Note: the PDK is modified. The flow below ran on ASAP7 with modified .lib files, in which the cells' delays, pin capacitances and power were randomly rescaled. The results are therefore not those of the original ASAP7. The other PDK files (.lef, .gds, wire RC) are unchanged.

--- src/rtl/if_id_stage_if.sv ---
// Fetch-stage bundle between if_id_stage (slave) and its driver (master).
// Counter signals exist only when IF_PERF_CNT_EN is defined.
interface if_id_stage_if;
  logic        stall;
  logic        flush;
  logic [31:0] target_pc;
  logic [31:0] instr_in;
  logic [31:0] pc_out;
  logic [31:0] id_pc;
  logic [31:0] id_instr;
  logic        id_valid;
`ifdef IF_PERF_CNT_EN
  logic [31:0] stall_cnt;
  logic [31:0] flush_cnt;

  modport master (
    output stall, flush, target_pc, instr_in,
    input  pc_out, id_pc, id_instr, id_valid, stall_cnt, flush_cnt
  );
  modport slave (
    input  stall, flush, target_pc, instr_in,
    output pc_out, id_pc, id_instr, id_valid, stall_cnt, flush_cnt
  );
`else
  modport master (
    output stall, flush, target_pc, instr_in,
    input  pc_out, id_pc, id_instr, id_valid
  );
  modport slave (
    input  stall, flush, target_pc, instr_in,
    output pc_out, id_pc, id_instr, id_valid
  );
`endif
endinterface

--- src/rtl/if_id_stage.sv ---
// Fetch stage: program counter plus IF/ID pipeline register with stall/flush control.
// Optional stall/flush performance counters are built when IF_PERF_CNT_EN is defined.
module if_id_stage #(
  parameter logic [31:0] RESET_PC  = 32'h0000_0000,
  parameter logic [31:0] NOP_INSTR = 32'h0000_0013,
  parameter int          XLEN      = 32
) (
  input  logic         i_clk,
  input  logic         i_reset,
  if_id_stage_if.slave bus
);

  logic [XLEN-1:0] r_pc;
  logic [XLEN-1:0] r_id_pc;
  logic [XLEN-1:0] r_id_instr;
  logic            r_id_valid;
  logic [XLEN-1:0] w_pc_next;
  logic [XLEN-1:0] w_target_aligned;

  assign w_pc_next        = r_pc + 32'd4;
  assign w_target_aligned = bus.target_pc & ~32'h1;

  // Flush outranks stall so a redirect is never lost behind a load-use hazard.
  always_ff @(posedge i_clk) begin
    if (i_reset) begin
      r_pc       <= RESET_PC;
      r_id_pc    <= '0;
      r_id_instr <= NOP_INSTR;
      r_id_valid <= 1'b0;
    end else if (bus.flush) begin
      r_pc       <= w_target_aligned;
      r_id_pc    <= '0;
      r_id_instr <= NOP_INSTR;
      r_id_valid <= 1'b0;
    end else if (!bus.stall) begin
      r_pc       <= w_pc_next;
      r_id_pc    <= r_pc;
      r_id_instr <= bus.instr_in;
      r_id_valid <= 1'b1;
    end
  end

  assign bus.pc_out   = r_pc;
  assign bus.id_pc    = r_id_pc;
  assign bus.id_instr = r_id_instr;
  assign bus.id_valid = r_id_valid;

`ifdef IF_PERF_CNT_EN
  logic [31:0] r_stall_cnt;
  logic [31:0] r_flush_cnt;

  // A stall cycle that coincides with a flush is counted only as a flush.
  always_ff @(posedge i_clk) begin
    if (i_reset) begin
      r_stall_cnt <= '0;
      r_flush_cnt <= '0;
    end else if (bus.flush) begin
      r_flush_cnt <= r_flush_cnt + 32'd1;
    end else if (bus.stall) begin
      r_stall_cnt <= r_stall_cnt + 32'd1;
    end
  end

  assign bus.stall_cnt = r_stall_cnt;
  assign bus.flush_cnt = r_flush_cnt;
`endif

endmodule

--- src/flat_wrapper.sv ---
// flat-port wrapper written by rule: the top's interface ports become plain ports
module if_id_stage_flat 
#(
  parameter logic [31:0] RESET_PC  = 32'h0000_0000,
  parameter logic [31:0] NOP_INSTR = 32'h0000_0013,
  parameter int          XLEN      = 32
)
  (i_clk, i_reset, bus_stall, bus_flush, bus_target_pc, bus_instr_in, bus_pc_out, bus_id_pc, bus_id_instr, bus_id_valid);
  if_id_stage_if bus_i ();
  input  logic i_clk;
  input  logic i_reset;
  input wire logic [$bits(bus_i.stall)-1:0] bus_stall;
  input wire logic [$bits(bus_i.flush)-1:0] bus_flush;
  input wire logic [$bits(bus_i.target_pc)-1:0] bus_target_pc;
  input wire logic [$bits(bus_i.instr_in)-1:0] bus_instr_in;
  output wire logic [$bits(bus_i.pc_out)-1:0] bus_pc_out;
  output wire logic [$bits(bus_i.id_pc)-1:0] bus_id_pc;
  output wire logic [$bits(bus_i.id_instr)-1:0] bus_id_instr;
  output wire logic [$bits(bus_i.id_valid)-1:0] bus_id_valid;
  assign bus_i.stall = bus_stall;
  assign bus_i.flush = bus_flush;
  assign bus_i.target_pc = bus_target_pc;
  assign bus_i.instr_in = bus_instr_in;
  assign bus_pc_out = bus_i.pc_out;
  assign bus_id_pc = bus_i.id_pc;
  assign bus_id_instr = bus_i.id_instr;
  assign bus_id_valid = bus_i.id_valid;
  if_id_stage #(.RESET_PC(RESET_PC), .NOP_INSTR(NOP_INSTR), .XLEN(XLEN)) u_core (.i_clk(i_clk), .i_reset(i_reset), .bus(bus_i));
endmodule
--- config.mk ---
export PLATFORM = asap7
export DESIGN_NAME = if_id_stage_flat
export DESIGN_NICKNAME = d
export VERILOG_FILES = /design/src/rtl/if_id_stage_if.sv /design/src/rtl/if_id_stage.sv /design/src/flat_wrapper.sv
export SDC_FILE = /design/constraint.sdc
export NUM_CORES = 1
export LEC_CHECK = 0
export BC_NLDM_LIB_FILES = /design/modified/asap7sc7p5t_AO_RVT_FF_nldm_211120.lib /design/modified/asap7sc7p5t_INVBUF_RVT_FF_nldm_220122.lib /design/modified/asap7sc7p5t_OA_RVT_FF_nldm_211120.lib /design/modified/asap7sc7p5t_SIMPLE_RVT_FF_nldm_211120.lib /design/modified/asap7sc7p5t_SEQ_RVT_FF_nldm_220123.lib
export BUFFER_PORTS_ARGS = -buffer_cell BUFx4_ASAP7_75t_R
export CAP_MARGIN = 20
export CORE_UTILIZATION = 48
export CORNER = BC
export DETAILED_ROUTE_END_ITERATION = 16
export PLACE_DENSITY = 0.79
export SLEW_MARGIN = 0
export SYNTH_ARGS = -nofsm -noshare
export SYNTH_HDL_FRONTEND = slang
export SYNTH_SLANG_ARGS = --single-unit
--- constraint.sdc ---
# times in ps, capacitances in fF
create_clock -name i_clk -period 170 [get_ports i_clk]
set_clock_uncertainty 5 [all_clocks]
set_input_delay 8.5 -clock i_clk [delete_from_list [all_inputs] [get_ports i_clk]]
set_output_delay 8.5 -clock i_clk [all_outputs]
set_load 1 [all_outputs]
--- asap7_excerpts/config.mk ---
# From asap7/config.mk (excerpt)
# A value set with ?= is a default, which the design's own settings replace.
export DONT_USE_CELLS          = *x1p*_ASAP7* *xp*_ASAP7*
export DONT_USE_CELLS          += SDF* ICG*
export PLACE_DENSITY ?= 0.60
export MIN_ROUTING_LAYER       ?= M2
export MIN_CLK_ROUTING_LAYER   ?= M4
export MAX_ROUTING_LAYER       ?= M7
--- asap7_excerpts/tech.lef ---
# From asap7/lef/asap7_tech_1x_201209.lef (excerpt)
LAYER M2
  TYPE ROUTING ;
  DIRECTION HORIZONTAL ;
  WIDTH 0.018 ;
  PITCH 0.045 0.036 ;
END M2
LAYER M3
  TYPE ROUTING ;
  DIRECTION VERTICAL ;
  PITCH 0.036 ;
  WIDTH 0.018 ;
END M3
LAYER M4
  TYPE ROUTING ;
  DIRECTION HORIZONTAL ;
  PITCH 0.048 ;
  WIDTH 0.024 ;
END M4
LAYER M5
  TYPE ROUTING ;
  DIRECTION VERTICAL ;
  PITCH 0.048 ;
  WIDTH 0.024 ;
END M5
LAYER M6
  TYPE ROUTING ;
  DIRECTION HORIZONTAL ;
  PITCH 0.064 ;
  WIDTH 0.032 ;
END M6
LAYER M7
  TYPE ROUTING ;
  DIRECTION VERTICAL ;
  PITCH 0.064 ;
  WIDTH 0.032 ;
  TYPE ROUTING ;
  DIRECTION VERTICAL ;
END M7
# From asap7/lef/asap7sc7p5t_28_R_1x_220121a.lef (excerpt)
SITE asap7sc7p5t
  CLASS CORE ;
  SIZE 0.054 BY 0.270 ;
END asap7sc7p5t
--- asap7_excerpts/setRC.tcl ---
# From asap7/setRC.tcl (excerpt)
# kohm/um and fF/um, for estimates until the routed wires are extracted.
set_layer_rc -layer M2 -resistance 4.62311E-02 -capacitance 1.84542E-01
set_layer_rc -layer M3 -resistance 3.63251E-02 -capacitance 1.53955E-01
set_layer_rc -layer M4 -resistance 2.03083E-02 -capacitance 1.89434E-01
set_layer_rc -layer M5 -resistance 1.93005E-02 -capacitance 1.71593E-01
set_layer_rc -layer M6 -resistance 1.18619E-02 -capacitance 1.76146E-01
set_layer_rc -layer M7 -resistance 1.25311E-02 -capacitance 1.47030E-01
set_wire_rc -signal -resistance 3.23151E-02 -capacitance 1.73323E-01
set_wire_rc -clock -resistance 5.13971E-02 -capacitance 1.44549E-01
--- asap7_excerpts/modified/cells.lib ---
/* modified .lib: these are not the original PDK's values */
/* Excerpt of the modified library that the flow read. It holds, for a selection of cell families,
   the type with the most total area after synthesis of run 1. Some cells of the worst setup path
   after synthesis of run 1 are included. Some of that path's arcs have their delay table, with only
   the index points near the path's slews and loads. The other tables are samples, cut to their
   first index points. All files have the units and conditions of the first. Everything else is left
   out. */
/* /design/modified/asap7sc7p5t_AO_RVT_FF_nldm_211120.lib (modified) */
library (asap7sc7p5t_AO_RVT_FF_nldm_211120) {
  delay_model : table_lookup;
  capacitive_load_unit (1,ff);
  leakage_power_unit : "1pW";
  time_unit : "1ps";
  voltage_unit : "1V";
  nom_voltage : 0.77;
  lu_table_template (delay_template_7x7_x1) {
    variable_1 : input_net_transition;
    variable_2 : total_output_net_capacitance;
  }
  cell (AO32x1_ASAP7_75t_R) {
    area : 0.11664;
    leakage_power () {
      value : 188.845;
    }
    pin (Y) {
      direction : output;
      function : "(A1 * A2 * A3) + (B1 * B2)";
    }
    pin (A1) {
      direction : input;
      capacitance : 0.58373;
    }
    pin (A2) {
      direction : input;
      capacitance : 0.493224;
    }
    pin (A3) {
      direction : input;
      capacitance : 0.54332;
    }
    pin (B1) {
      direction : input;
      capacitance : 0.510204;
    }
    pin (B2) {
      direction : input;
      capacitance : 0.465243;
    }
  }
  cell (AOI211x1_ASAP7_75t_R) {
    area : 0.17496;
    pin (Y) {
      direction : output;
      function : "(!A1 * !B * !C) + (!A2 * !B * !C)";
      timing () {
        related_pin : "A1";
        timing_sense : negative_unate;
        timing_type : combinational;
        cell_rise (delay_template_7x7_x1) {
          index_1 ("5, 10, 20");
          index_2 ("0.72, 1.44");
          values ( \
            "7.02745, 9.03893", \
            "7.7945, 9.81521", \
            "8.92644, 11.0949" \
          );
        }
      }
    }
    pin (A1) {
      direction : input;
      capacitance : 0.961558;
    }
    pin (A2) {
      direction : input;
      capacitance : 1.04685;
    }
    pin (B) {
      direction : input;
      capacitance : 1.02383;
    }
    pin (C) {
      direction : input;
      capacitance : 1.11266;
    }
  }
}
/* /design/modified/asap7sc7p5t_INVBUF_RVT_FF_nldm_220122.lib (modified) */
library (asap7sc7p5t_INVBUF_RVT_FF_nldm_211120) {
  lu_table_template (delay_template_7x7_x1) {
    variable_1 : input_net_transition;
    variable_2 : total_output_net_capacitance;
  }
  power_lut_template (power_template_7x7_x1) {
    variable_1 : input_transition_time;
    variable_2 : total_output_net_capacitance;
  }
  cell (BUFx2_ASAP7_75t_R) {
    area : 0.0729;
    leakage_power () {
      value : 158.301;
    }
    pin (Y) {
      direction : output;
      function : "A";
    }
    pin (A) {
      direction : input;
      capacitance : 0.478945;
    }
  }
  cell (BUFx6f_ASAP7_75t_R) {
    area : 0.1458;
    pin (Y) {
      direction : output;
      function : "A";
      timing () {
        related_pin : "A";
        timing_sense : positive_unate;
        timing_type : combinational;
        cell_fall (delay_template_7x7_x1) {
          index_1 ("5, 10, 20, 40");
          index_2 ("2.88, 5.76, 11.52");
          values ( \
            "10.9624, 12.4954, 15.0717", \
            "12.5632, 14.0851, 16.6803", \
            "15.4542, 16.9996, 19.5473", \
            "19.6034, 21.2346, 23.9004" \
          );
        }
      }
    }
    pin (A) {
      direction : input;
      capacitance : 1.10652;
    }
  }
  cell (INVx1_ASAP7_75t_R) {
    area : 0.04374;
    leakage_power () {
      value : 45.9888;
    }
    pin (Y) {
      direction : output;
      function : "!A";
      timing () {
        related_pin : "A";
        timing_sense : negative_unate;
        timing_type : combinational;
        cell_rise (delay_template_7x7_x1) {
          index_1 ("5, 10, 20");
          index_2 ("0.72, 1.44, 2.88");
          values ( \
            "4.16993, 5.75549, 8.86027", \
            "5.35659, 7.10565, 10.1964", \
            "7.03594, 9.35923, 13.0202" \
          );
        }
      }
      internal_power () {
        related_pin : "A";
        rise_power (power_template_7x7_x1) {
          index_1 ("5, 10");
          index_2 ("0.72, 1.44, 2.88");
          values ( \
            "0.174848, 0.180077, 0.184368", \
            "0.168348, 0.171496, 0.174681" \
          );
        }
      }
    }
    pin (A) {
      direction : input;
      capacitance : 0.670042;
    }
  }
}
/* /design/modified/asap7sc7p5t_OA_RVT_FF_nldm_211120.lib (modified) */
library (asap7sc7p5t_OA_RVT_FF_nldm_211120) {
  lu_table_template (delay_template_7x7_x1) {
    variable_1 : input_net_transition;
    variable_2 : total_output_net_capacitance;
  }
  power_lut_template (power_template_7x7_x1) {
    variable_1 : input_transition_time;
    variable_2 : total_output_net_capacitance;
  }
  cell (OA211x2_ASAP7_75t_R) {
    area : 0.11664;
    leakage_power () {
      value : 125.252;
    }
    pin (Y) {
      direction : output;
      function : "(A1 * B * C) + (A2 * B * C)";
      timing () {
        related_pin : "A1";
        timing_sense : positive_unate;
        timing_type : combinational;
        cell_rise (delay_template_7x7_x1) {
          index_1 ("5, 10");
          index_2 ("1.44, 2.88");
          values ( \
            "18.391, 21.1313", \
            "19.7398, 22.3891" \
          );
        }
      }
      internal_power () {
        related_pin : "C";
        when : "(!A1 * A2 * B)";
        rise_power (power_template_7x7_x1) {
          index_1 ("5, 10");
          index_2 ("1.44, 2.88, 5.76");
          values ( \
            "0.241871, 0.248194, 0.257926", \
            "0.239628, 0.245737, 0.255553" \
          );
        }
      }
    }
    pin (A1) {
      direction : input;
      capacitance : 0.492461;
    }
    pin (A2) {
      direction : input;
      capacitance : 0.519081;
    }
    pin (B) {
      direction : input;
      capacitance : 0.397685;
    }
    pin (C) {
      direction : input;
      capacitance : 0.407008;
    }
  }
}
/* /design/modified/asap7sc7p5t_SIMPLE_RVT_FF_nldm_211120.lib (modified) */
library (asap7sc7p5t_SIMPLE_RVT_FF_nldm_250407) {
  lu_table_template (delay_template_7x7) {
    variable_1 : input_net_transition;
    variable_2 : total_output_net_capacitance;
  }
  cell (AND2x2_ASAP7_75t_R) {
    area : 0.08748;
    cell_leakage_power : 141.654;
    leakage_power () {
      value : 141.654;
    }
    pin (Y) {
      direction : output;
      function : "(A * B)";
      timing () {
        related_pin : "A";
        timing_sense : positive_unate;
        timing_type : combinational;
        cell_rise (delay_template_7x7) {
          index_1 ("5, 10, 20");
          index_2 ("1.44, 2.88");
          values ( \
            "15.2462, 17.8568", \
            "16.2638, 18.8719", \
            "18.08, 20.7019" \
          );
        }
      }
    }
    pin (A) {
      direction : input;
      capacitance : 0.452422;
    }
    pin (B) {
      direction : input;
      capacitance : 0.461609;
    }
  }
  cell (NAND2x1_ASAP7_75t_R) {
    area : 0.08748;
    cell_leakage_power : 167.222;
    leakage_power () {
      value : 167.222;
    }
    pin (Y) {
      direction : output;
      function : "(!A) + (!B)";
      timing () {
        related_pin : "A";
        timing_sense : negative_unate;
        timing_type : combinational;
        cell_rise (delay_template_7x7) {
          index_1 ("5, 10, 20");
          index_2 ("0.72, 1.44, 2.88");
          values ( \
            "4.73051, 5.95189, 8.32607", \
            "5.73033, 6.959, 9.34935", \
            "7.49952, 8.96145, 11.446" \
          );
        }
      }
    }
    pin (A) {
      direction : input;
      capacitance : 1.01424;
    }
    pin (B) {
      direction : input;
      capacitance : 1.01572;
    }
  }
  cell (NOR2x1_ASAP7_75t_R) {
    area : 0.08748;
    cell_leakage_power : 98.168;
    leakage_power () {
      value : 98.168;
    }
    pin (Y) {
      direction : output;
      function : "(!A * !B)";
      timing () {
        related_pin : "A";
        timing_sense : negative_unate;
        timing_type : combinational;
        cell_rise (delay_template_7x7) {
          index_1 ("5, 10");
          index_2 ("0.72, 1.44, 2.88");
          values ( \
            "4.39324, 5.61638, 8.0087", \
            "5.18236, 6.44454, 8.84883" \
          );
        }
      }
    }
    pin (A) {
      direction : input;
      capacitance : 0.947813;
    }
    pin (B) {
      direction : input;
      capacitance : 0.960645;
    }
  }
  cell (OR2x2_ASAP7_75t_R) {
    area : 0.08748;
    cell_leakage_power : 133.499;
    leakage_power () {
      value : 133.499;
    }
    pin (Y) {
      direction : output;
      function : "(A) + (B)";
    }
    pin (A) {
      direction : input;
      capacitance : 0.591343;
    }
    pin (B) {
      direction : input;
      capacitance : 0.589203;
    }
  }
  cell (OR3x4_ASAP7_75t_R) {
    area : 0.13122;
    pin (Y) {
      direction : output;
      function : "(A) + (B) + (C)";
      timing () {
        related_pin : "C";
        timing_sense : positive_unate;
        timing_type : combinational;
        cell_fall (delay_template_7x7) {
          index_1 ("5, 10");
          index_2 ("2.88, 5.76");
          values ( \
            "25.2848, 27.792", \
            "25.9787, 28.4842" \
          );
        }
      }
    }
    pin (A) {
      direction : input;
      capacitance : 0.67408;
    }
    pin (B) {
      direction : input;
      capacitance : 0.631709;
    }
    pin (C) {
      direction : input;
      capacitance : 0.661542;
    }
  }
  cell (OR4x1_ASAP7_75t_R) {
    area : 0.10206;
    pin (Y) {
      direction : output;
      function : "(A) + (B) + (C) + (D)";
      timing () {
        related_pin : "C";
        timing_sense : positive_unate;
        timing_type : combinational;
        cell_fall (delay_template_7x7) {
          index_1 ("5, 10");
          index_2 ("0.72, 1.44");
          values ( \
            "18.5081, 20.6411", \
            "19.1693, 21.2924" \
          );
        }
      }
    }
    pin (A) {
      direction : input;
      capacitance : 0.676638;
    }
    pin (B) {
      direction : input;
      capacitance : 0.632054;
    }
    pin (C) {
      direction : input;
      capacitance : 0.630704;
    }
    pin (D) {
      direction : input;
      capacitance : 0.649356;
    }
  }
  cell (TIELOx1_ASAP7_75t_R) {
    area : 0.04374;
    cell_leakage_power : 1.84583;
    leakage_power () {
      value : 1.84583;
    }
    pin (L) {
      direction : output;
      function : "0";
    }
  }
  cell (XNOR2x2_ASAP7_75t_R) {
    area : 0.16038;
    cell_leakage_power : 282.488;
    leakage_power () {
      value : 282.488;
    }
    pin (Y) {
      direction : output;
      function : "(A * B) + (!A * !B)";
      timing () {
        related_pin : "A";
        timing_sense : non_unate;
        timing_type : combinational;
        cell_rise (delay_template_7x7) {
          index_1 ("5, 10");
          index_2 ("1.44, 2.88");
          values ( \
            "15.9662, 17.7121", \
            "16.8558, 18.6059" \
          );
        }
      }
    }
    pin (A) {
      direction : input;
      capacitance : 1.0606;
    }
    pin (B) {
      direction : input;
      capacitance : 0.994053;
    }
  }
}
/* /design/modified/asap7sc7p5t_SEQ_RVT_FF_nldm_220123.lib (modified) */
library (asap7sc7p5t_SEQ_RVT_FF_nldm_220123) {
  lu_table_template (delay_template_7x7) {
    variable_1 : input_net_transition;
    variable_2 : total_output_net_capacitance;
  }
  power_lut_template (passive_power_template_7x1) {
    variable_1 : input_transition_time;
  }
  cell (DFFHQNx1_ASAP7_75t_R) {
    area : 0.2916;
    leakage_power () {
      value : 363.182;
    }
    pin (QN) {
      direction : output;
      function : "IQN";
      timing () {
        related_pin : "CLK";
        timing_sense : non_unate;
        timing_type : rising_edge;
        cell_fall (delay_template_7x7) {
          index_1 ("5, 10");
          index_2 ("0.72, 1.44, 2.88");
          values ( \
            "35.1209, 39.01, 45.3064", \
            "36.7831, 40.6756, 46.9736" \
          );
        }
      }
    }
    pin (CLK) {
      direction : input;
      capacitance : 0.438488;
      internal_power () {
        when : "(!D * !QN)";
        fall_power (passive_power_template_7x1) {
          index_1 ("5, 10, 20");
          values ( \
            "0.802932, 0.796451, 0.790682" \
          );
        }
      }
    }
    pin (D) {
      direction : input;
      capacitance : 0.521934;
    }
    ff (IQN,IQNN) {
      clocked_on : "CLK";
      next_state : "!D";
    }
  }
}
The following results are with the modified .lib, not the original.
# Yosys cells after proc, flatten, opt, wreduce, memory -nomap -nowiden
# Cells that the tools add are included.
# W data, S select, Z words.
classes:
  add_sub_neg: 1
  eq_ne: 1
  mux: 2
  n_reduce_logical: 1
ops:
  columns: ["op", "n"]
  rows:
  - ["$mux W32", 2]
  - ["$add A32 B3 Y32 const B", 1]
  - ["$ne A2 B1 Y1 const B", 1]
  - ["$reduce_or A2 Y1", 1]
word_totals:
  ff_bits: 97
  output_inout_bits: 97

# Depth between registers and ports, before layout
# Gate-level depths: netlist of run 1.
depth:
  ltp_word: 3
  mapped_depth: 7
  ltp_nobuf: 4

# Worst setup path before layout of run 1
# OpenSTA, ideal clock, no wires.
synth_path:
  path_type: "register to register"
  start: "register u_core.r_pc[4], in the netlist u_core.bus.pc_out[4]"
  end: "register u_core.r_pc[17], in the netlist u_core.bus.pc_out[17]"
  setup_ps: 16.2
  arrival_time_ps: 152.0
  required_time_ps: 148.8
  setup_slack_ps: -3.2
  path_stages_with_launch: 8
  synth_period_minus_slack_ps: 173.2
  cell_sequence: "DFFHQNx1 -> BUFx6f -> OR4x1 -> BUFx6f -> OR4x1 -> BUFx6f -> OR3x4 -> AOI211x1"
synth_via:
  elab_chain_len: 3
synth_rtl:
  columns: ["element", "line_no", "text"]
  rows:
  - ["start: declaration", "if_id_stage.sv:13", "logic [XLEN-1:0] r_pc;"]
  - ["start signal: assignment", "if_id_stage.sv:31", "r_pc <= w_target_aligned;"]
  - ["start signal: assignment", "if_id_stage.sv:36", "r_pc <= w_pc_next;"]
  - ["$add A32 B3 Y32", "if_id_stage.sv:20", "assign w_pc_next = r_pc + 32'd4;"]
  - ["$mux W32", "if_id_stage.sv:35", "end else if (!bus.stall) begin"]
  - ["$mux W32", "if_id_stage.sv:30", "end else if (bus.flush) begin"]
# Every way passes these cells. The select of a mux whose other input is x is not followed.
# A chain may end at the register's enable or synchronous reset.

# Final worst setup path of run 1
layout_path:
  start: "register u_core.r_pc[6], in the netlist u_core.bus.pc_out[6]"
  end: "register u_core.r_pc[30], in the netlist u_core.bus.pc_out[30]"
# Same word-level chain as after synthesis.

# Use of the excerpt's cells after synthesis of run 1
synth_cells_by_type:
  columns: ["lib_cell", "n", "area_um2"]
  rows:
  - ["DFFHQNx1", 95, 27.702]
  - ["OA211x2", 65, 7.582]
  - ["INVx1", 102, 4.461]
  - ["NAND2x1", 41, 3.587]
  - ["OR2x2", 36, 3.149]
  - ["BUFx2", 41, 2.989]
  - ["OR4x1", 20, 2.041]
  - ["AO32x1", 12, 1.400]
  - ["NOR2x1", 14, 1.225]
  - ["AND2x2", 11, 0.962]
  - ["XNOR2x2", 3, 0.481]
  - ["BUFx6f", 3, 0.437]
  - ["OR3x4", 2, 0.262]
  - ["AOI211x1", 1, 0.175]
  - ["TIELOx1", 1, 0.044]
  - ["other types (20)", 102, 12.233]
  - ["total", 549, 68.730]

# Worst setup path after synthesis of run 1, arc by arc
# OpenSTA, ideal clock, no wires.
synth_path_start:
  path_type: "register to register"
  launch_clk_at_ps: 0.0
synth_path_arcs:
  columns: ["lib_cell", "pins", "edges", "in_slew_ps", "load_cap_fF", "arc_delay_ps", "t_out_ps"]
  rows:
  - ["DFFHQNx1", "CLK -> QN", "rise -> fall", 0.0, 1.10, 35.5, 35.5]
  - ["BUFx6f", "A -> Y", "fall -> fall", 16.6, 4.67, 15.4, 51.0]
  - ["OR4x1", "C -> Y", "fall -> fall", 7.2, 1.10, 19.9, 70.9]
  - ["BUFx6f", "A -> Y", "fall -> fall", 9.1, 8.29, 14.9, 85.8]
  - ["OR4x1", "C -> Y", "fall -> fall", 9.8, 1.10, 20.3, 106.1]
  - ["BUFx6f", "A -> Y", "fall -> fall", 8.8, 7.87, 14.7, 120.8]
  - ["OR3x4", "C -> Y", "fall -> fall", 9.5, 0.96, 24.2, 145.0]
  - ["AOI211x1", "A1 -> Y", "fall -> rise", 8.4, 0.52, 7.0, 152.0]
synth_capture:
  arrival_time_ps: 152.0
  required_time_ps: 148.8
  setup_slack_ps: -3.2

The following results are with the modified .lib, not the original.
==> tab_implementation.tex, run 1 <==
\begin{tabular}{lr}
\hline
Metric & Value \\
\hline
\multicolumn{2}{l}{\textbf{Clock network}} \\
\quad Clock Sink Count & 95 \\
\quad CTS max path bufs & 2 \\
\quad Clock Pin Slew Worst Setup and Hold Paths & 19 ps \\
\quad CTS tree & built \\
\quad \# hold bufs at CTS & 124 \\
\quad TritonCTS buffer count & 9 \\
\quad Setup Buffers After CTS & 0 \\
\quad Clock network latency to the later pin of the worst-skew pair & 44 ps \\
\quad Clk Tree Root Cell & BUFx4\_ASAP7\_75t\_R \\
\quad Maximum level of the CTS H-tree & 3 \\
\quad Post-cts repair resize count & 0 \\
\multicolumn{2}{l}{\textbf{Synth}} \\
\quad Largest area contributor in the netlist & DFFHQNx1\_ASAP7\_75t\_R \\
\quad Post-synthesis async set-or-reset flop share & 0\% \\
\quad Synth top area share & 40.3\% \\
\quad Synthesized area divided by synthesized cell count & 0.125 sq um \\
\quad Cell types with the highest counts after synthesis & INVx1\_ASAP7\_75t\_R (102), DFFHQNx1\_ASAP7\_75t\_R (95), OA211x2\_ASAP7\_75t\_R (65), BUFx2\_ASAP7\_75t\_R (41), NAND2x1\_ASAP7\_75t\_R (41) \\
\quad Synth warn & 1 \\
\quad Most instantiated flip-flop cell in the synthesis netlist & DFFHQNx1\_ASAP7\_75t\_R \\
\quad Count of state elements after synthesis & 95 \\
\quad Top post-synthesis cells by area & DFFHQNx1\_ASAP7\_75t\_R (40\%), OA211x2\_ASAP7\_75t\_R (11\%), INVx1\_ASAP7\_75t\_R (6.5\%) \\
\quad Distinct cells, synth & 35 \\
\quad Count leader, synth & INVx1\_ASAP7\_75t\_R \\
\quad Area of the mapped netlist & 68.7 sq um \\
\quad Syn Inst Count & 549 \\
\quad Sequential element share of the synthesized area & 40.3\% \\
\multicolumn{2}{l}{\textbf{Layout}} \\
\quad Diode count & 0 \\
\quad Layout area overhead & 44.3\% \\
\quad Layout cell share with drive strength beyond 1 & 56.9\% \\
\quad Post-layout instance count excluding filler cells & 935 \\
\quad End-of-flow core utilization & 70.0\% \\
\quad Number of nets in the layout & 910 \\
\multicolumn{2}{l}{\textbf{Floorplanning}} \\
\quad Die extent in y & 14.0 um \\
\quad Core box area & 142 sq um \\
\quad Die Footprint & 195 sq um \\
\quad Number of rows created at floorplan & 44 \\
\quad Die width & 14.0 um \\
\quad Starting density of the core & 48.5\% \\
\quad Top Ports & 165 \\
\multicolumn{2}{l}{\textbf{Hold path}} \\
\quad Worst Hold Class & in -> reg \\
\multicolumn{2}{l}{\textbf{Global route}} \\
\quad Highest-utilization routing layer at the global route stage & M2 \\
\quad M4 usage in global routing & 3.66\% \\
\quad Maximum number of pins on one net before global-route repair & 61 \\
\quad Wire length of the first global-routing pass & 2840 um \\
\quad Total global-route track usage & 11.2\% \\
\quad Fraction of M2 tracks used by global routing & 24.4\% \\
\quad Number of global-route vias before repair & 5953 \\
\quad Overall overflow remaining after global route & 0 \\
\quad M3 Resource Use GR & 22.9\% \\
\multicolumn{2}{l}{\textbf{Route}} \\
\quad Via density per instance & 6.65 \\
\quad Count of nets left with antenna violations after detail routing & 0 \\
\quad Detailed-route DRC error count & 0 \\
\quad Via count & 6219 \\
\quad Final wirelength & 1800 um \\
\quad Count of TritonRoute iterations in the first routing pass & 4 \\
\quad DRC violation total after the first TritonRoute iteration & 151 \\
\quad Detailed-route wire length per cell & 1.92 um \\
\multicolumn{2}{l}{\textbf{Critical path}} \\
\quad Slowest library cell on the worst path & DFFHQNx1\_ASAP7\_75t\_R \\
\quad Critical Path AT & 204 ps \\
\quad Capturing element type of the critical path & register \\
\quad Cell occurring most often along the worst timing path & OR4x2\_ASAP7\_75t\_R \\
\quad Critical Path Source Type & register \\
\quad CP required & 208 ps \\
\quad Cells along the critical path & OR4x2, BUFx3, OR4x2, OA211x2, AO221x1 \\
\quad Crit-path max FO & 12 \\
\quad Delay contributed by the slowest stage of the critical path & 44 ps \\
\quad Worst setup path category & reg -> reg \\
\multicolumn{2}{l}{\textbf{Timing}} \\
\quad Final setup violating endpoints & 0 \\
\quad Hold Slack & 1.91 ps \\
\quad Slew of the pin with the lowest slew margin & 95.8 ps \\
\quad Tightest slew margin relative to the limit & 70.1\% \\
\quad Number of pins with negative max-slew slack in the final report & 0 \\
\quad Hold Violations, Final & 0 \\
\quad Min setup slack post-route & 4.02 ps \\
\quad Setup repair after global routing missed its margin & false \\
\quad Final period utilization & 97.6\% \\
\quad Clock period minus worst slack & 166 ps \\
\quad Maximum achievable frequency & 6.02 GHz \\
\multicolumn{2}{l}{\textbf{Placement}} \\
\quad PortBufs & 161 \\
\quad Post-Place Setup Slack & 5.21 ps \\
\quad Detailed placement HPWL & 1270 um \\
\quad Routability-driven placement congestion ratio & 0.610 \\
\quad Placed instance count & 794 \\
\multicolumn{2}{l}{\textbf{Power and ir drop}} \\
\quad VDD IR-drop max & 0.00758 V \\
\quad Leakage Power & 121 nW \\
\quad Pwr/cell area & 21100 nW/um\^{}2 \\
\multicolumn{2}{l}{\textbf{Run status}} \\
\quad Run status & completed \\
\multicolumn{2}{l}{\textbf{Flow run}} \\
\quad Number of max-capacitance violations reported & 0 \\
\hline
\end{tabular}
-- placed cells by master (no fill, tap or decap), types with 8 or more instances in the layout --
master,n
BUFx3_ASAP7_75t_R,39
DFFHQNx1_ASAP7_75t_R,95
BUFx4_ASAP7_75t_R,170
INVx1_ASAP7_75t_R,102
OR2x2_ASAP7_75t_R,36
OAI21x1_ASAP7_75t_R,10
NOR2x1_ASAP7_75t_R,14
NAND2x1_ASAP7_75t_R,41
AO21x1_ASAP7_75t_R,13
AND3x1_ASAP7_75t_R,10
OA211x2_ASAP7_75t_R,65
BUFx2_ASAP7_75t_R,128
AND2x2_ASAP7_75t_R,11
AO22x1_ASAP7_75t_R,8
OA21x2_ASAP7_75t_R,10
OR4x1_ASAP7_75t_R,20
OR3x1_ASAP7_75t_R,16
AO32x1_ASAP7_75t_R,12
-- routing by layer --
layer / up-vias / routed length [um]
M3: 472 / 879
M6: 0 / 0
M4: 97 / 213
M7: - / 0
M2: 3211 / 632
M1: 2439 / -
M5: 0 / 71
-- through the flow --
stage               total power, mW  TNS, ps  area (sq um)
floorplan                      1.23   -0.214          68.8
global placement               1.40        0          87.8
detailed placement             1.41        0          87.8
CTS                            2.09        0          99.1
global route                   2.14        0          99.2
finish                         2.10        0          99.2
-- power breakdown --
part / leakage, nW / total, mW / switching [mW] / internal (mW)
clock: 3.46 / 0.645 / 0.252 / 0.393
combinational: 80.5 / 0.456 / 0.161 / 0.295
sequential: 37.0 / 0.995 / 0.0232 / 0.972
total: 121 / 2.10 / 0.436 / 1.66
-- final timing paths --
path | start | to | slack (ps) | cells past startpoint
setup / recovery | u_core.bus.pc_out[6]$_SDFFE_PP0P_ | u_core.bus.pc_out[30]$_SDFFE_PP0P_ | 4 | 5
hold / removal | bus_target_pc[31] | u_core.bus.pc_out[31]$_SDFFE_PP0P_ | 2 | 5
setup reg to reg | u_core.bus.pc_out[6]$_SDFFE_PP0P_ | u_core.bus.pc_out[30]$_SDFFE_PP0P_ | 4 | 5
hold reg to reg | u_core.bus.id_instr[1]$_SDFFE_PP1N_ | u_core.bus.id_instr[1]$_SDFFE_PP1N_ | 36 | 2
-- registers in the layout (all words and copies together) (netlist names) --
signal / count
u_core.bus.id_instr: 32
u_core.bus.id_pc: 31
u_core.bus.id_valid: 1
u_core.bus.pc_out: 31
-- cell type report --
cell class                 instances  area [sq um]
clock buffer                      16          2.25
fill                             667          42.6
inverter                         102          4.46
multi-input combinational        306          33.0
sequential                        95          27.7
tap                               88          2.57
tie                                2        0.0875
timing repair buffer             326          29.1
-- worst max-delay path, delay by kind of cell (launching register included) --
family / cells / cell delay [ps]
compound gates: 2 / 38
buf+inv: 1 / 21
flops: 1 / 44
simple gates: 2 / 53
-- cell families (layout without fill, tap and decap cells) --
family,after synthesis,in the layout,share of synthesized area [%]
AOI/OAI and AO/OA,140,140,25.2
DFF,95,95,40.3
xor gates and xnor gates,4,4,0.933
buffers and inverters,147,444,11.6
and+or+nand+nor,162,162,21.9
other,1,2,0.0636
Power figures use the tool's default switching activity.
==> run 2: changes to the inputs <==
clock period = 140 ps   (was 170 ps; I/O delays follow)
The following results are with the modified .lib, not the original.
==> tab_implementation.tex, run 2 (same netlist as run 1, synthesis figures left out) <==
\begin{tabular}{lr}
\hline
Metric & Value \\
\hline
\multicolumn{2}{l}{\textbf{Run status}} \\
\quad Run status & complete, but fails checks \\
\quad Violated checks & setup timing \\
\multicolumn{2}{l}{\textbf{Global route}} \\
\quad Number of global-route vias before repair & 6402 \\
\quad Total global-route track usage & 12.2\% \\
\quad Maximum number of pins on one net before global-route repair & 38 \\
\quad Overall overflow remaining after global route & 0 \\
\quad Highest-utilization routing layer at the global route stage & M2 \\
\quad Wire length of the first global-routing pass & 3050 um \\
\quad M4 usage in global routing & 4.49\% \\
\quad Fraction of M2 tracks used by global routing & 26.6\% \\
\quad M3 Resource Use GR & 24.2\% \\
\multicolumn{2}{l}{\textbf{Layout}} \\
\quad Number of nets in the layout & 1008 \\
\quad Layout area overhead & 60.0\% \\
\quad Area taken by flip-flops and latches & 27.7 sq um \\
\quad Layout cell share with drive strength beyond 1 & 64.8\% \\
\quad Diode count & 0 \\
\quad Max reg flops & 32 \\
\quad Number of filler instances in the final layout & 523 \\
\quad Leading cell type in the layout, fill and taps excluded & BUFx4\_ASAP7\_75t\_R \\
\quad End-of-flow core utilization & 77.6\% \\
\quad Top library cells by usage in the layout, fill and taps aside & BUFx4\_ASAP7\_75t\_R (142), BUFx2\_ASAP7\_75t\_R (133), BUFx3\_ASAP7\_75t\_R (113), DFFHQNx1\_ASAP7\_75t\_R (95), INVx1\_ASAP7\_75t\_R (74) \\
\quad Area taken by multi-input logic gates & 33.5 sq um \\
\multicolumn{2}{l}{\textbf{Clock network}} \\
\quad TritonCTS buffer count & 9 \\
\quad CTS tree & built \\
\quad CTS max path bufs & 2 \\
\quad Clock network latency to the later pin of the worst-skew pair & 45 ps \\
\quad Clock Pin Slew Worst Setup and Hold Paths & 17 ps \\
\quad Clk Tree Root Cell & BUFx4\_ASAP7\_75t\_R \\
\quad Maximum level of the CTS H-tree & 3 \\
\quad Clock Sink Count & 95 \\
\multicolumn{2}{l}{\textbf{Placement}} \\
\quad Detailed placement HPWL & 1330 um \\
\quad Routability-driven placement congestion ratio & 0.588 \\
\quad PortBufs & 161 \\
\multicolumn{2}{l}{\textbf{Route}} \\
\quad Detailed-route wire length per cell & 2.16 um \\
\quad DRC violation total after the first TritonRoute iteration & 131 \\
\quad Via count & 7016 \\
\quad Count of TritonRoute iterations in the first routing pass & 4 \\
\quad Count of nets left with antenna violations after detail routing & 0 \\
\quad Via density per instance & 6.81 \\
\quad M3 WL post-DR & 1080 um \\
\quad Total routed wire length on the M2 layer & 704 um \\
\quad Detailed-route DRC error count & 0 \\
\quad Final wirelength & 2230 um \\
\quad WL M4 & 328 um \\
\multicolumn{2}{l}{\textbf{Timing}} \\
\quad Number of pins with negative max-slew slack in the final report & 0 \\
\quad Hold Slack & 1.61 ps \\
\quad Tightest slew margin relative to the limit & 83.1\% \\
\quad Hold Violations, Final & 0 \\
\quad Slew of the pin with the lowest slew margin & 53.9 ps \\
\quad Total Neg Setup Slack & -314 ps \\
\quad Setup repair after global routing missed its margin & true \\
\quad Min setup slack post-route & -18.8 ps \\
\quad Maximum achievable frequency & 6.30 GHz \\
\quad Final period utilization & 113\% \\
\quad Clock period minus worst slack & 159 ps \\
\quad Final setup violating endpoints & 31 \\
\multicolumn{2}{l}{\textbf{Floorplanning}} \\
\quad Die Footprint & 195 sq um \\
\quad Number of rows created at floorplan & 44 \\
\quad Die width & 14.0 um \\
\quad Starting density of the core & 48.5\% \\
\quad Top Ports & 165 \\
\quad Die extent in y & 14.0 um \\
\quad Core box area & 142 sq um \\
\multicolumn{2}{l}{\textbf{Hold path}} \\
\quad Cell depth of the worst min-delay path & 5 \\
\quad Hold-critical path endpoint & u\_core.bus.pc\_out[6]\$\_SDFFE\_PP0P\_ \\
\quad Worst Hold Class & in -> reg \\
\quad Min-Delay Startpoint & bus\_target\_pc[6] \\
\multicolumn{2}{l}{\textbf{Critical path}} \\
\quad Slowest library cell on the worst path & DFFHQNx1\_ASAP7\_75t\_R \\
\quad Setup slack of the worst register-to-register path & -19 ps \\
\quad CP required & 179 ps \\
\quad R2R Path End & u\_core.bus.pc\_out[30]\$\_SDFFE\_PP0P\_ \\
\quad Register-to-Register Path Depth & 5 \\
\quad Crit-path max FO & 8 \\
\quad Critical Path Source Type & register \\
\quad Delay contributed by the slowest stage of the critical path & 43 ps \\
\quad Critical Path AT & 197 ps \\
\quad Cells along the critical path & OR4x2, BUFx6f, OR4x2, OA211x2, AO221x1 \\
\quad Capturing element type of the critical path & register \\
\quad Cell occurring most often along the worst timing path & OR4x2\_ASAP7\_75t\_R \\
\quad Worst setup path category & reg -> reg \\
\quad Launch point of the worst reg-to-reg path & u\_core.bus.pc\_out[7]\$\_SDFFE\_PP0P\_ \\
\multicolumn{2}{l}{\textbf{Power and ir drop}} \\
\quad VDD IR-drop max & 0.00751 V \\
\quad Leakage Power & 146 nW \\
\quad Tot Pwr & 2.52 mW \\
\quad Pwr/cell area & 22900 nW/um\^{}2 \\
\multicolumn{2}{l}{\textbf{Flow run}} \\
\quad Number of max-capacitance violations reported & 0 \\
\hline
\end{tabular}
## run 2: cell types whose count changed in the layout (fill, tap and decap cells not counted), moves of 5 or more
cell / delta
BUFx2_ASAP7_75t_R: +5
INVx3_ASAP7_75t_R: +7
BUFx4f_ASAP7_75t_R: +14
BUFx6f_ASAP7_75t_R: +28
INVx1_ASAP7_75t_R: -28
INVx2_ASAP7_75t_R: +20
BUFx4_ASAP7_75t_R: -28
BUFx3_ASAP7_75t_R: +74
## run 2: worst max-delay path by stage
| stage | cells past startpoint | start | slack [ps] | end |
|---|---|---|---|---|
| floorplan | 6 | u_core.bus.pc_out[2]$_SDFFE_PP0P_ | -30 | u_core.bus.pc_out[17]$_SDFFE_PP0P_ |
| finish | 5 | u_core.bus.pc_out[7]$_SDFFE_PP0P_ | -19 | u_core.bus.pc_out[30]$_SDFFE_PP0P_ |
| CTS | 5 | u_core.bus.pc_out[8]$_SDFFE_PP0P_ | -14 | u_core.bus.pc_out[27]$_SDFFE_PP0P_ |
| detailed placement | 5 | u_core.bus.pc_out[8]$_SDFFE_PP0P_ | -18 | u_core.bus.pc_out[28]$_SDFFE_PP0P_ |
| global placement | 5 | u_core.bus.pc_out[8]$_SDFFE_PP0P_ | -17 | u_core.bus.pc_out[28]$_SDFFE_PP0P_ |
| global route | 6 | u_core.bus.pc_out[7]$_SDFFE_PP0P_ | -20 | u_core.bus.pc_out[12]$_SDFFE_PP0P_ |
## run 2: final cells by class
class | count | area share [%]
Timing Repair Buffer | 423 | 35.8
Inverter | 102 | 4.57
Clock inverter | 2 | 0.133
Tie cell | 2 | 0.0796
Multi-Input combinational cell | 307 | 30.5
Clock buffer | 12 | 1.41
Sequential cell | 95 | 25.2
Tap cell | 88 | 2.33
## run 2: metal layers
layer	part of all wire (%)	vias up
M5	5.1	0
M3	48	668
M4	15	140
M2	32	3575
M7	0	-
M6	0	0
M1	-	2633
## run 2: timing repair
action | 4_1_cts | 5_1_grt
hold buffers | 126 | 6
resized for setup | 60 | 36
setup buffers | 40 | 28
endpoints found under the hold margin | 63 | 6
pin swaps | 17 | 17
gates cloned | 0 | 2
setup endpoints to repair | 47 | 54
## run 2: worst max-delay path, delay by kind of cell (launching register included)
| family | cells | cell delay (ps) |
|---|---|---|
| buf+inv | 1 | 16 |
| compound gates | 2 | 38 |
| simple gates | 2 | 54 |
| flops | 1 | 43 |
## run 2: report_power, final
group	switching (mW)	internal, mW
Combinational	0.232	0.442
Clock	0.307	0.332
Sequential	0.0267	1.18
## run 2: metrics by stage
stage	setup WS (ps)	instances	cell area [sq um]
4_1_cts	-13.8	1001	106
2_1_floorplan	-29.9	550	68.8
6_report	-18.8	1031	110
3_3_place_gp	-17.0	822	90.7
5_1_grt	-20.4	1031	110
3_5_place_dp	-18.4	822	90.7
==> run 3: changes to the inputs <==
BUFFER_PORTS_ARGS = -buffer_cell BUFx2_ASAP7_75t_R   (was -buffer_cell BUFx4_ASAP7_75t_R)
The following results are with the modified .lib, not the original.
==> tab_implementation.tex, run 3 (same netlist as run 1, synthesis figures left out) <==
\begin{tabular}{lr}
\hline
Metric & Value \\
\hline
\multicolumn{2}{l}{\textbf{Timing}} \\
\quad Min setup slack post-route & -26.6 ps \\
\quad Final setup violating endpoints & 35 \\
\quad Tightest slew margin relative to the limit & 78.5\% \\
\quad Maximum achievable frequency & 6.00 GHz \\
\quad Setup repair after global routing missed its margin & true \\
\quad Number of pins with negative max-slew slack in the final report & 0 \\
\quad Clock period minus worst slack & 167 ps \\
\quad Slew of the pin with the lowest slew margin & 68.9 ps \\
\quad Hold Violations, Final & 0 \\
\quad Final period utilization & 119\% \\
\quad Hold Slack & 3.08 ps \\
\quad Total Neg Setup Slack & -437 ps \\
\multicolumn{2}{l}{\textbf{Route}} \\
\quad Detailed-route wire length per cell & 2.28 um \\
\quad WL M4 & 363 um \\
\quad Total routed wire length on the M2 layer & 729 um \\
\quad Via count & 7469 \\
\quad Via density per instance & 7.05 \\
\quad Count of TritonRoute iterations in the first routing pass & 6 \\
\quad Count of nets left with antenna violations after detail routing & 0 \\
\quad DRC violation total after the first TritonRoute iteration & 143 \\
\quad M3 WL post-DR & 1190 um \\
\quad Final wirelength & 2410 um \\
\quad Detailed-route DRC error count & 0 \\
\multicolumn{2}{l}{\textbf{Hold path}} \\
\quad Worst Hold Class & in -> reg \\
\multicolumn{2}{l}{\textbf{Critical path}} \\
\quad Capturing element type of the critical path & register \\
\quad Critical Path Source Type & register \\
\quad Crit-path max FO & 5 \\
\quad CP required & 180 ps \\
\quad Worst setup path category & reg -> reg \\
\quad Critical Path AT & 207 ps \\
\multicolumn{2}{l}{\textbf{Layout}} \\
\quad Layout cell share with drive strength beyond 1 & 65.2\% \\
\quad End-of-flow core utilization & 75.8\% \\
\quad Leading cell type in the layout, fill and taps excluded & BUFx2\_ASAP7\_75t\_R \\
\quad Max reg flops & 32 \\
\quad Number of nets in the layout & 1035 \\
\quad Top library cells by usage in the layout, fill and taps aside & BUFx2\_ASAP7\_75t\_R (311), BUFx3\_ASAP7\_75t\_R (101), DFFHQNx1\_ASAP7\_75t\_R (95), INVx1\_ASAP7\_75t\_R (79), OA211x2\_ASAP7\_75t\_R (65) \\
\quad Layout area overhead & 56.4\% \\
\quad Area of all placed cells without fillers & 107 sq um \\
\quad Diode count & 0 \\
\multicolumn{2}{l}{\textbf{Placement}} \\
\quad Detailed placement HPWL & 1300 um \\
\quad Routability-driven placement congestion ratio & 0.596 \\
\quad Post-place instance area & 85.8 sq um \\
\quad PortBufs & 161 \\
\multicolumn{2}{l}{\textbf{Clock network}} \\
\quad Clock network latency to the later pin of the worst-skew pair & 45 ps \\
\quad Clock Sink Count & 95 \\
\quad Clock Pin Slew Worst Setup and Hold Paths & 18 ps \\
\quad Clk Tree Root Cell & BUFx4\_ASAP7\_75t\_R \\
\quad TritonCTS buffer count & 9 \\
\quad CTS tree & built \\
\quad CTS max path bufs & 2 \\
\quad Maximum level of the CTS H-tree & 3 \\
\multicolumn{2}{l}{\textbf{Global route}} \\
\quad Number of global-route vias before repair & 6764 \\
\quad Wire length of the first global-routing pass & 3230 um \\
\quad Total global-route track usage & 12.9\% \\
\quad Maximum number of pins on one net before global-route repair & 38 \\
\quad Overall overflow remaining after global route & 0 \\
\multicolumn{2}{l}{\textbf{Floorplanning}} \\
\quad Top Ports & 165 \\
\quad Die width & 14.0 um \\
\quad Die extent in y & 14.0 um \\
\quad Starting density of the core & 48.5\% \\
\quad Number of rows created at floorplan & 44 \\
\quad Core box area & 142 sq um \\
\quad Die Footprint & 195 sq um \\
\multicolumn{2}{l}{\textbf{Power and ir drop}} \\
\quad Pwr/cell area & 22300 nW/um\^{}2 \\
\quad Leakage Power & 140 nW \\
\quad VDD IR-drop max & 0.00743 V \\
\multicolumn{2}{l}{\textbf{Run status}} \\
\quad Run status & complete, but fails checks \\
\quad Violated checks & setup timing \\
\multicolumn{2}{l}{\textbf{Flow run}} \\
\quad Number of max-capacitance violations reported & 0 \\
\hline
\end{tabular}
==> run 3: cell types whose count changed in the layout (fill, tap and decap cells not counted), moves of 5 or more <==
cell                delta
BUFx2_ASAP7_75t_R    +178
BUFx3_ASAP7_75t_R     -12
BUFx4_ASAP7_75t_R    -133
BUFx4f_ASAP7_75t_R    -15
BUFx6f_ASAP7_75t_R    +12
INVx1_ASAP7_75t_R      +5
INVx2_ASAP7_75t_R      -8
==> run 3: layer usage <==
layer | vias to the layer above | global-route usage (%) | part of all wire, %
M1 | 2687 | - | -
M2 | 3794 | 26.6 | 30
M3 | 833 | 26.7 | 49
M4 | 153 | 4.94 | 15
M5 | 2 | 4.54 | 5.1
M6 | 0 | 0 | 0.17
M7 | - | 0 | 0
==> run 3: worst paths after layout <==
| kind | startpoint | to | slack [ps] | cells past startpoint |
|---|---|---|---|---|
| setup / recovery | u_core.bus.pc_out[2]$_SDFFE_PP0P_ | u_core.bus.pc_out[30]$_SDFFE_PP0P_ | -27 | 5 |
| hold reg to reg | u_core.bus.id_valid$_SDFFE_PP0N_ | u_core.bus.id_valid$_SDFFE_PP0N_ | 42 | 2 |
| setup reg to reg | u_core.bus.pc_out[2]$_SDFFE_PP0P_ | u_core.bus.pc_out[30]$_SDFFE_PP0P_ | -27 | 5 |
| hold / removal | bus_target_pc[16] | u_core.bus.pc_out[16]$_SDFFE_PP0P_ | 3 | 5 |
==> run 3: critical path, stage by stage, from the launching register on <==
cell and delay (ps):
DFFHQNx1_ASAP7_75t_R 46, OR4x1_ASAP7_75t_R 27, BUFx6f_ASAP7_75t_R 16, OR4x2_ASAP7_75t_R 26, OA211x2_ASAP7_75t_R 25, AO221x1_ASAP7_75t_R 19
==> run 3: final cells by class <==
| type | count | area, sq um |
|---|---|---|
| tap | 88 | 2.57 |
| sequential | 95 | 27.7 |
| clock inverter | 3 | 0.219 |
| inverter | 102 | 5.03 |
| fill | 545 | 34.3 |
| timing repair buffer | 451 | 37.3 |
| multi-input combinational | 306 | 33.4 |
| tie | 2 | 0.0875 |
| clock buffer | 12 | 1.18 |
==> run 3: metrics by stage <==
stage / total power, mW / setup WS (ps) / cells
final: 2.40 / -26.6 / 1059
after global routing: 2.44 / -26.2 / 1059
after CTS: 2.31 / -14.7 / 1029
after detailed placement: 1.66 / -18.9 / 821
after global placement: 1.66 / -16.8 / 821
after floorplan: 1.50 / -29.9 / 550
==> run 3: what timing repair did <==
action | CTS | global route
resized for setup | 51 | 56
endpoints found under the hold margin | 63 | 2
hold buffers | 168 | 2
gates cloned | 2 | 0
pin swaps | 15 | 30
setup buffers | 24 | 30
setup endpoints to repair | 40 | 54
==> run 3: power breakdown <==
group	internal (mW)	leakage (nW)	switching, mW	total (mW)
logic	0.397	101	0.241	0.638
clock network	0.235	1.77	0.315	0.550
registers	1.18	37.0	0.0284	1.21
total	1.81	140	0.584	2.40
